==> src/rtl/triple_des_sched_if.sv <==
// Request/response bus between the two requesters (plus result consumer) and triple_des_sched.
// The master side drives requests and rsp_ready; the slave side is the scheduler.
interface triple_des_sched_if;
    logic [1:0]  req_valid;
    logic [1:0]  req_ready;
    logic [63:0] req_data0;
    logic [63:0] req_data1;
    logic [1:0]  req_mode;
    logic        rsp_valid;
    logic        rsp_ready;
    logic        rsp_id;
    logic [63:0] rsp_data;
    logic        rsp_err;

    modport master (
        output req_valid, req_data0, req_data1, req_mode, rsp_ready,
        input  req_ready, rsp_valid, rsp_id, rsp_data, rsp_err
    );

    modport slave (
        input  req_valid, req_data0, req_data1, req_mode, rsp_ready,
        output req_ready, rsp_valid, rsp_id, rsp_data, rsp_err
    );
endinterface

==> src/rtl/triple_des_sched.sv <==
// Round-robin job scheduler in front of one triple-DES engine: owns the key bank,
// sequences enable/data into the engine, edge-detects done and returns tagged results.
module triple_des_sched #(
    parameter int unsigned ENABLE_HOLD    = 1,
    parameter int unsigned TIMEOUT_CYCLES = 200,
    parameter int unsigned CNT_W          = 8
) (
    input  logic                     clk,
    input  logic                     nrst,
    input  logic                     key_wr_en,
    input  logic [1:0]               key_wr_sel,
    input  logic [63:0]              key_wr_data,
    triple_des_sched_if.slave        bus,
    output logic                     busy,
    output logic                     des_enable,
    output logic                     des_encr_decr,
    output logic [63:0]              des_in,
    output logic [63:0]              des_key1,
    output logic [63:0]              des_key2,
    output logic [63:0]              des_key3,
    input  logic                     des_done,
    input  logic [63:0]              des_out
);

    typedef enum logic [1:0] {
        ST_IDLE,
        ST_LOAD,
        ST_WAIT,
        ST_RESP
    } state_e;

    localparam logic [CNT_W-1:0] HOLD_LAST    = CNT_W'(ENABLE_HOLD - 1);
    localparam logic [CNT_W-1:0] TIMEOUT_LAST = CNT_W'(TIMEOUT_CYCLES - 1);

    state_e            state_q, state_d;
    logic [63:0]       key1_q, key1_d;
    logic [63:0]       key2_q, key2_d;
    logic [63:0]       key3_q, key3_d;
    logic [63:0]       des_in_q, des_in_d;
    logic              encr_q, encr_d;
    logic              enable_q, enable_d;
    logic              id_q, id_d;
    logic [63:0]       rsp_data_q, rsp_data_d;
    logic              rsp_err_q, rsp_err_d;
    logic              rsp_valid_q, rsp_valid_d;
    logic              ptr_q, ptr_d;
    logic [CNT_W-1:0]  cnt_q, cnt_d;
    logic              done_q, done_d;
    logic [1:0]        grant;

    // NOTE: every _d starts from its _q so no branch leaves a signal unassigned; that is what keeps this block latch-free.
    always_comb begin
        state_d     = state_q;
        key1_d      = key1_q;
        key2_d      = key2_q;
        key3_d      = key3_q;
        des_in_d    = des_in_q;
        encr_d      = encr_q;
        enable_d    = enable_q;
        id_d        = id_q;
        rsp_data_d  = rsp_data_q;
        rsp_err_d   = rsp_err_q;
        rsp_valid_d = rsp_valid_q;
        ptr_d       = ptr_q;
        cnt_d       = cnt_q;
        done_d      = des_done;
        grant       = 2'b00;

        case (state_q)
            ST_IDLE: begin
                if (key_wr_en) begin
                    case (key_wr_sel)
                        2'd0:    key1_d = key_wr_data;
                        2'd1:    key2_d = key_wr_data;
                        2'd2:    key3_d = key_wr_data;
                        default: ;
                    endcase
                end

                // The pointer only matters, and only moves, when both requesters contend.
                case (bus.req_valid)
                    2'b01:   grant = 2'b01;
                    2'b10:   grant = 2'b10;
                    2'b11:   grant = ptr_q ? 2'b10 : 2'b01;
                    default: grant = 2'b00;
                endcase

                if (grant != 2'b00) begin
                    state_d  = ST_LOAD;
                    id_d     = grant[1];
                    des_in_d = grant[1] ? bus.req_data1 : bus.req_data0;
                    encr_d   = grant[1] ? bus.req_mode[1] : bus.req_mode[0];
                    enable_d = 1'b1;
                    cnt_d    = '0;
                    if (bus.req_valid == 2'b11) begin
                        ptr_d = ~grant[1];
                    end
                end
            end

            ST_LOAD: begin
                if (cnt_q == HOLD_LAST) begin
                    state_d  = ST_WAIT;
                    enable_d = 1'b0;
                    cnt_d    = '0;
                end else begin
                    cnt_d = cnt_q + CNT_W'(1);
                end
            end

            ST_WAIT: begin
                // A done level still high from the previous job has done_q set, so it never counts.
                if (des_done && !done_q) begin
                    state_d     = ST_RESP;
                    rsp_data_d  = des_out;
                    rsp_err_d   = 1'b0;
                    rsp_valid_d = 1'b1;
                end else if (cnt_q == TIMEOUT_LAST) begin
                    state_d     = ST_RESP;
                    rsp_data_d  = '0;
                    rsp_err_d   = 1'b1;
                    rsp_valid_d = 1'b1;
                end else begin
                    cnt_d = cnt_q + CNT_W'(1);
                end
            end

            ST_RESP: begin
                if (bus.rsp_ready) begin
                    state_d     = ST_IDLE;
                    rsp_valid_d = 1'b0;
                end
            end

            default: state_d = ST_IDLE;
        endcase
    end

    // NOTE: the key bank is reset like any other state so des_key* never expose a stale key after reset.
    always_ff @(posedge clk or negedge nrst) begin
        if (!nrst) begin
            state_q     <= ST_IDLE;
            key1_q      <= '0;
            key2_q      <= '0;
            key3_q      <= '0;
            des_in_q    <= '0;
            encr_q      <= 1'b0;
            enable_q    <= 1'b0;
            id_q        <= 1'b0;
            rsp_data_q  <= '0;
            rsp_err_q   <= 1'b0;
            rsp_valid_q <= 1'b0;
            ptr_q       <= 1'b0;
            cnt_q       <= '0;
            done_q      <= 1'b0;
        end else begin
            // NOTE: non-blocking updates make every flop sample the pre-edge values of its peers.
            state_q     <= state_d;
            key1_q      <= key1_d;
            key2_q      <= key2_d;
            key3_q      <= key3_d;
            des_in_q    <= des_in_d;
            encr_q      <= encr_d;
            enable_q    <= enable_d;
            id_q        <= id_d;
            rsp_data_q  <= rsp_data_d;
            rsp_err_q   <= rsp_err_d;
            rsp_valid_q <= rsp_valid_d;
            ptr_q       <= ptr_d;
            cnt_q       <= cnt_d;
            done_q      <= done_d;
        end
    end

    assign bus.req_ready  = grant;
    assign bus.rsp_valid  = rsp_valid_q;
    assign bus.rsp_id     = id_q;
    assign bus.rsp_data   = rsp_data_q;
    assign bus.rsp_err    = rsp_err_q;
    assign busy           = (state_q != ST_IDLE);
    assign des_enable     = enable_q;
    assign des_encr_decr  = encr_q;
    assign des_in         = des_in_q;
    assign des_key1       = key1_q;
    assign des_key2       = key2_q;
    assign des_key3       = key3_q;

endmodule

==> src/flat_wrapper.sv <==
// flat-port wrapper written by rule: the top's interface ports become plain ports
module triple_des_sched_flat 
#(
    parameter int unsigned ENABLE_HOLD    = 1,
    parameter int unsigned TIMEOUT_CYCLES = 200,
    parameter int unsigned CNT_W          = 8
)
  (clk, nrst, key_wr_en, key_wr_sel, key_wr_data, busy, des_enable, des_encr_decr, des_in, des_key1, des_key2, des_key3, des_done, des_out, bus_req_valid, bus_req_data0, bus_req_data1, bus_req_mode, bus_rsp_ready, bus_req_ready, bus_rsp_valid, bus_rsp_id, bus_rsp_data, bus_rsp_err);
  triple_des_sched_if bus_i ();
  input  logic clk;
  input  logic nrst;
  input  logic key_wr_en;
  input  logic [1:0] key_wr_sel;
  input  logic [63:0] key_wr_data;
  output logic busy;
  output logic des_enable;
  output logic des_encr_decr;
  output logic [63:0] des_in;
  output logic [63:0] des_key1;
  output logic [63:0] des_key2;
  output logic [63:0] des_key3;
  input  logic des_done;
  input  logic [63:0] des_out;
  input wire logic [$bits(bus_i.req_valid)-1:0] bus_req_valid;
  input wire logic [$bits(bus_i.req_data0)-1:0] bus_req_data0;
  input wire logic [$bits(bus_i.req_data1)-1:0] bus_req_data1;
  input wire logic [$bits(bus_i.req_mode)-1:0] bus_req_mode;
  input wire logic [$bits(bus_i.rsp_ready)-1:0] bus_rsp_ready;
  output wire logic [$bits(bus_i.req_ready)-1:0] bus_req_ready;
  output wire logic [$bits(bus_i.rsp_valid)-1:0] bus_rsp_valid;
  output wire logic [$bits(bus_i.rsp_id)-1:0] bus_rsp_id;
  output wire logic [$bits(bus_i.rsp_data)-1:0] bus_rsp_data;
  output wire logic [$bits(bus_i.rsp_err)-1:0] bus_rsp_err;
  assign bus_i.req_valid = bus_req_valid;
  assign bus_i.req_data0 = bus_req_data0;
  assign bus_i.req_data1 = bus_req_data1;
  assign bus_i.req_mode = bus_req_mode;
  assign bus_i.rsp_ready = bus_rsp_ready;
  assign bus_req_ready = bus_i.req_ready;
  assign bus_rsp_valid = bus_i.rsp_valid;
  assign bus_rsp_id = bus_i.rsp_id;
  assign bus_rsp_data = bus_i.rsp_data;
  assign bus_rsp_err = bus_i.rsp_err;
  triple_des_sched #(.ENABLE_HOLD(ENABLE_HOLD), .TIMEOUT_CYCLES(TIMEOUT_CYCLES), .CNT_W(CNT_W)) u_core (.clk(clk), .nrst(nrst), .key_wr_en(key_wr_en), .key_wr_sel(key_wr_sel), .key_wr_data(key_wr_data), .bus(bus_i), .busy(busy), .des_enable(des_enable), .des_encr_decr(des_encr_decr), .des_in(des_in), .des_key1(des_key1), .des_key2(des_key2), .des_key3(des_key3), .des_done(des_done), .des_out(des_out));
endmodule
==> config.mk <==
export PLATFORM = ihp-sg13g2
export DESIGN_NAME = triple_des_sched_flat
export DESIGN_NICKNAME = d
export VERILOG_FILES = /design/src/rtl/triple_des_sched_if.sv /design/src/rtl/triple_des_sched.sv /design/src/flat_wrapper.sv
export SDC_FILE = /design/constraint.sdc
export NUM_CORES = 1
export LEC_CHECK = 0
export ABC_AREA = 1
export BUFFER_PORTS_ARGS = -buffer_cell sg13g2_buf_2
export CORE_UTILIZATION = 40
export DETAILED_ROUTE_END_ITERATION = 10
export PLACE_DENSITY = 0.68
export SLEW_MARGIN = 20
export SYNTH_ARGS = -nofsm -noshare
export SYNTH_HDL_FRONTEND = slang
export SYNTH_SLANG_ARGS = --single-unit
==> constraint.sdc <==
create_clock -name clk -period 2.9 [get_ports clk]
set_clock_uncertainty 0.1 [all_clocks]
set_input_delay 0.29 -clock clk [delete_from_list [all_inputs] [get_ports clk]]
set_output_delay 0.29 -clock clk [all_outputs]
set_load 0.02 [all_outputs]
==> metrics <==
Die Y 287 um; ANT nets after route 0; Placed Instances between 2000 and 2500; Ys Warns 1; RSZ-0062 raised after global routing no; crit start category flop; Final Hold Vio Count 0; max_slew headroom between 80% and 90%; sequential area share after synthesis roughly 65%; Worst EP required 2.98 ns; Cells after Synth between 1000 and 1500; Psw approximately 0.0055 W; vias in the first global route 12900; Distinct cells, synth 23; mapped cell area around 25000 um2; vias per inst ~5.7; initial core utilization between 40% and 50%; filler instances between 3000 and 4000; Critical R2R Capture u_core.des_key2[34]; Max Freq around 0.50 GHz; Setup WS post-layout about 0.9 ns; Synth top area share around 65%; dpl hpwl approximately 56000 um; Site Rows 66; internal cell power around 0.014 W; worst-path fanout max 8; Final setup viols 0; maxcap violations 0; r2r startpoint u_core.state_q[0]; DRT Wirelength 67700 um; Initial DRT Pass Iterations 4; Syn Nets 1702; Clk pwr share between 20% and 30%; first-pass GRT wire length slightly below 100000 um; PwrDens about 570 nW/um2; Min-Delay Path Class input pin to flop; initial antenna violation count 0; CP Capture Point u_core.des_key2[34]; Vias about 12000; CP Data Arrival Time a little over 2 ns; GRT overflow 0; worst vdd rail ir drop 10.1 mV; port bufs between 500 and 600; htree depth 3; Sw Share around 28%; fin nets 2459; Post-Route Setup TNS 0 ns; outcome complete, no violations; Tap Cells 0; Max clock buf depth 3; core area about 63000 um2; Place WS 0.900 ns; final worst path period share between 60% and 70%; Routed WL per cell 30.8 um; CTS sink cnt 337; WHS 0.0418 ns; IO Pins slightly below 600; FF+latch count, synth approximately 340; CTS Root Cell buf_8; Setup Fix Bufs, Post-CTS 0; Post-CTS Hold Fix Bufs 2; post-cts resize count 0; worst hold stages 3; maximum number of pins on one net before global-route repair 9; R2R depth 8; Worst Setup SP u_core.state_q[0]; # DRC 0; CTS tree done; Tot GR Track Use ~10%; Die ar. 82400 um2; worst skew pair latency 0.33 ns; synth top area cells dfrbpq_1, nand2_1, o21ai_1; Avg Inst Size Synth 17.7 um2; CTS buffer count 52; reg2reg setup slack 0.91 ns; GPL Wtd Cong 0.629; ratio of cells with drive above 1 in the final layout 30.5%; pins over their fanout limit 0; Leakage 2060 nW; cell taking the most area after synthesis dfrbpq_1; Reg power frac 52.3%; post-route insts no fill around 2200; Final Slew Violations 0; CP Capture Type flop; Chip Width between 200 and 300 um; Crit Path Category flop to flop; area grow syn2layout 33.2%; Worst-path clk slew roughly 0.030 ns; slew of the pin with the lowest slew margin between 0.4 and 0.5 ns; combinational power share a little over a quarter; # diodes 0; minimum clock period around 2 ns; DR iter-0 viols between 700 and 800
-- cells in the mapped netlist --
cell,n
nand2b_1,1
dfrbpq_1,337
inv_1,211
o21ai_1,265
buf_1,26
nor2b_1,1
a22oi_1,65
nor2_1,15
nor2_2,2
buf_8,6
xnor2_1,2
inv_2,3
nand3_1,11
nand2_1,348
buf_4,28
a21oi_1,74
buf_2,28
nand4_1,1
nor3_2,1
nand3b_1,2
nor3_1,1
nand2_2,4
a21o_1,3
-- stage by stage --
step,util (%),cell area [um2],total power (W)
2_1_floorplan,-,25400,0.0126
3_3_place_gp,49.7,31200,0.0151
3_5_place_dp,49.7,31200,0.0153
4_1_cts,53.6,33600,0.0193
5_1_grt,53.9,33800,0.0201
6_report,53.9,33800,0.0193
-- power by group through the flow --
stage	clock (W)	sequential (W)	combinational [W]
after floorplan	0	0.0111	0.00155
after global placement	0	0.0101	0.00505
after detailed placement	0	0.0101	0.00517
after CTS	0.00408	0.0101	0.00517
after global routing	0.00425	0.0103	0.00559
final	0.00404	0.0101	0.00517
-- layer usage --
layer / global-route usage (%) / up-vias / routed length, um
Metal5: 0.0295 / - / 11
Metal4: 0.0208 / 6 / 1290
Metal3: 18.6 / 224 / 34600
Metal2: 22.3 / 5827 / 31800
Metal1: - / 6402 / -
-- worst min-delay path by stage --
stage	from	endpoint	slack [ns]
after floorplan	u_core.ptr_q	u_core.ptr_q	0.18
after global placement	u_core.des_key1[32]	u_core.des_key1[32]	0.18
after detailed placement	u_core.des_key3[10]	u_core.des_key3[10]	0.18
after CTS	des_out[27]	u_core.bus.rsp_data[27]	0.0005
after global routing	des_out[44]	u_core.bus.rsp_data[44]	0.001
final	bus_req_data0[1]	u_core.des_in[1]	0.04
-- worst max-delay path, cell delays in order (launching register included) --
cell	delay, ns
dfrbpq_1	0.22
nor2_2	0.21
inv_2	0.14
nor2_1	0.11
nand3_1	0.39
buf_1	0.24
buf_1	0.15
buf_1	0.16
o21ai_1	0.11
-- state kept, by name, indices dropped and copies added, names as in the netlist --
register / flops
u_core.ptr_q: 1
u_core.des_enable: 1
u_core.bus.rsp_data: 64
u_core.bus.rsp_id: 1
u_core.done_q: 1
u_core.des_encr_decr: 1
u_core.bus.rsp_err: 1
u_core.des_in: 64
u_core.state_q: 2
u_core.cnt_q: 8
u_core.bus.rsp_valid: 1
u_core.des_key1: 64
u_core.des_key2: 64
u_core.des_key3: 64
-- layout make-up --
cell class | instances | area (um2) | share of cell area (%)
clock inverter | 1 | 5.44 | 0.0161
sequential | 337 | 16500 | 48.8
clock buffer | 58 | 2430 | 7.20
inverter | 214 | 1170 | 3.46
timing repair buffer | 791 | 6980 | 20.6
multi-input combinational | 796 | 6730 | 19.9
-- cell families (layout without fill, tap and decap cells) --
kind of cell	count (synthesis)	after routing	synth area share, %
AOI/OAI and AO/OA	407	407	15.0
DFF	337	337	65.0
and+or+nand+nor	387	387	11.3
buffers and inverters	302	1064	8.51
xor gates and xnor gates	2	2	0.114
-- layout by cell type (no fill, tap or decap), drive strengths merged --
cell and instances:
nand3 11, nand3b 2, dlygate4sd3 14, nor2 17, dfrbpq 337, nand4 1
nor2b 1, a21o 3, xnor2 2, o21ai 265, nand2 352, a22oi 65
nor3 2, nand2b 1, inv 215, a21oi 74, buf 835
No activity file was read; power rests on OpenSTA's default activity.
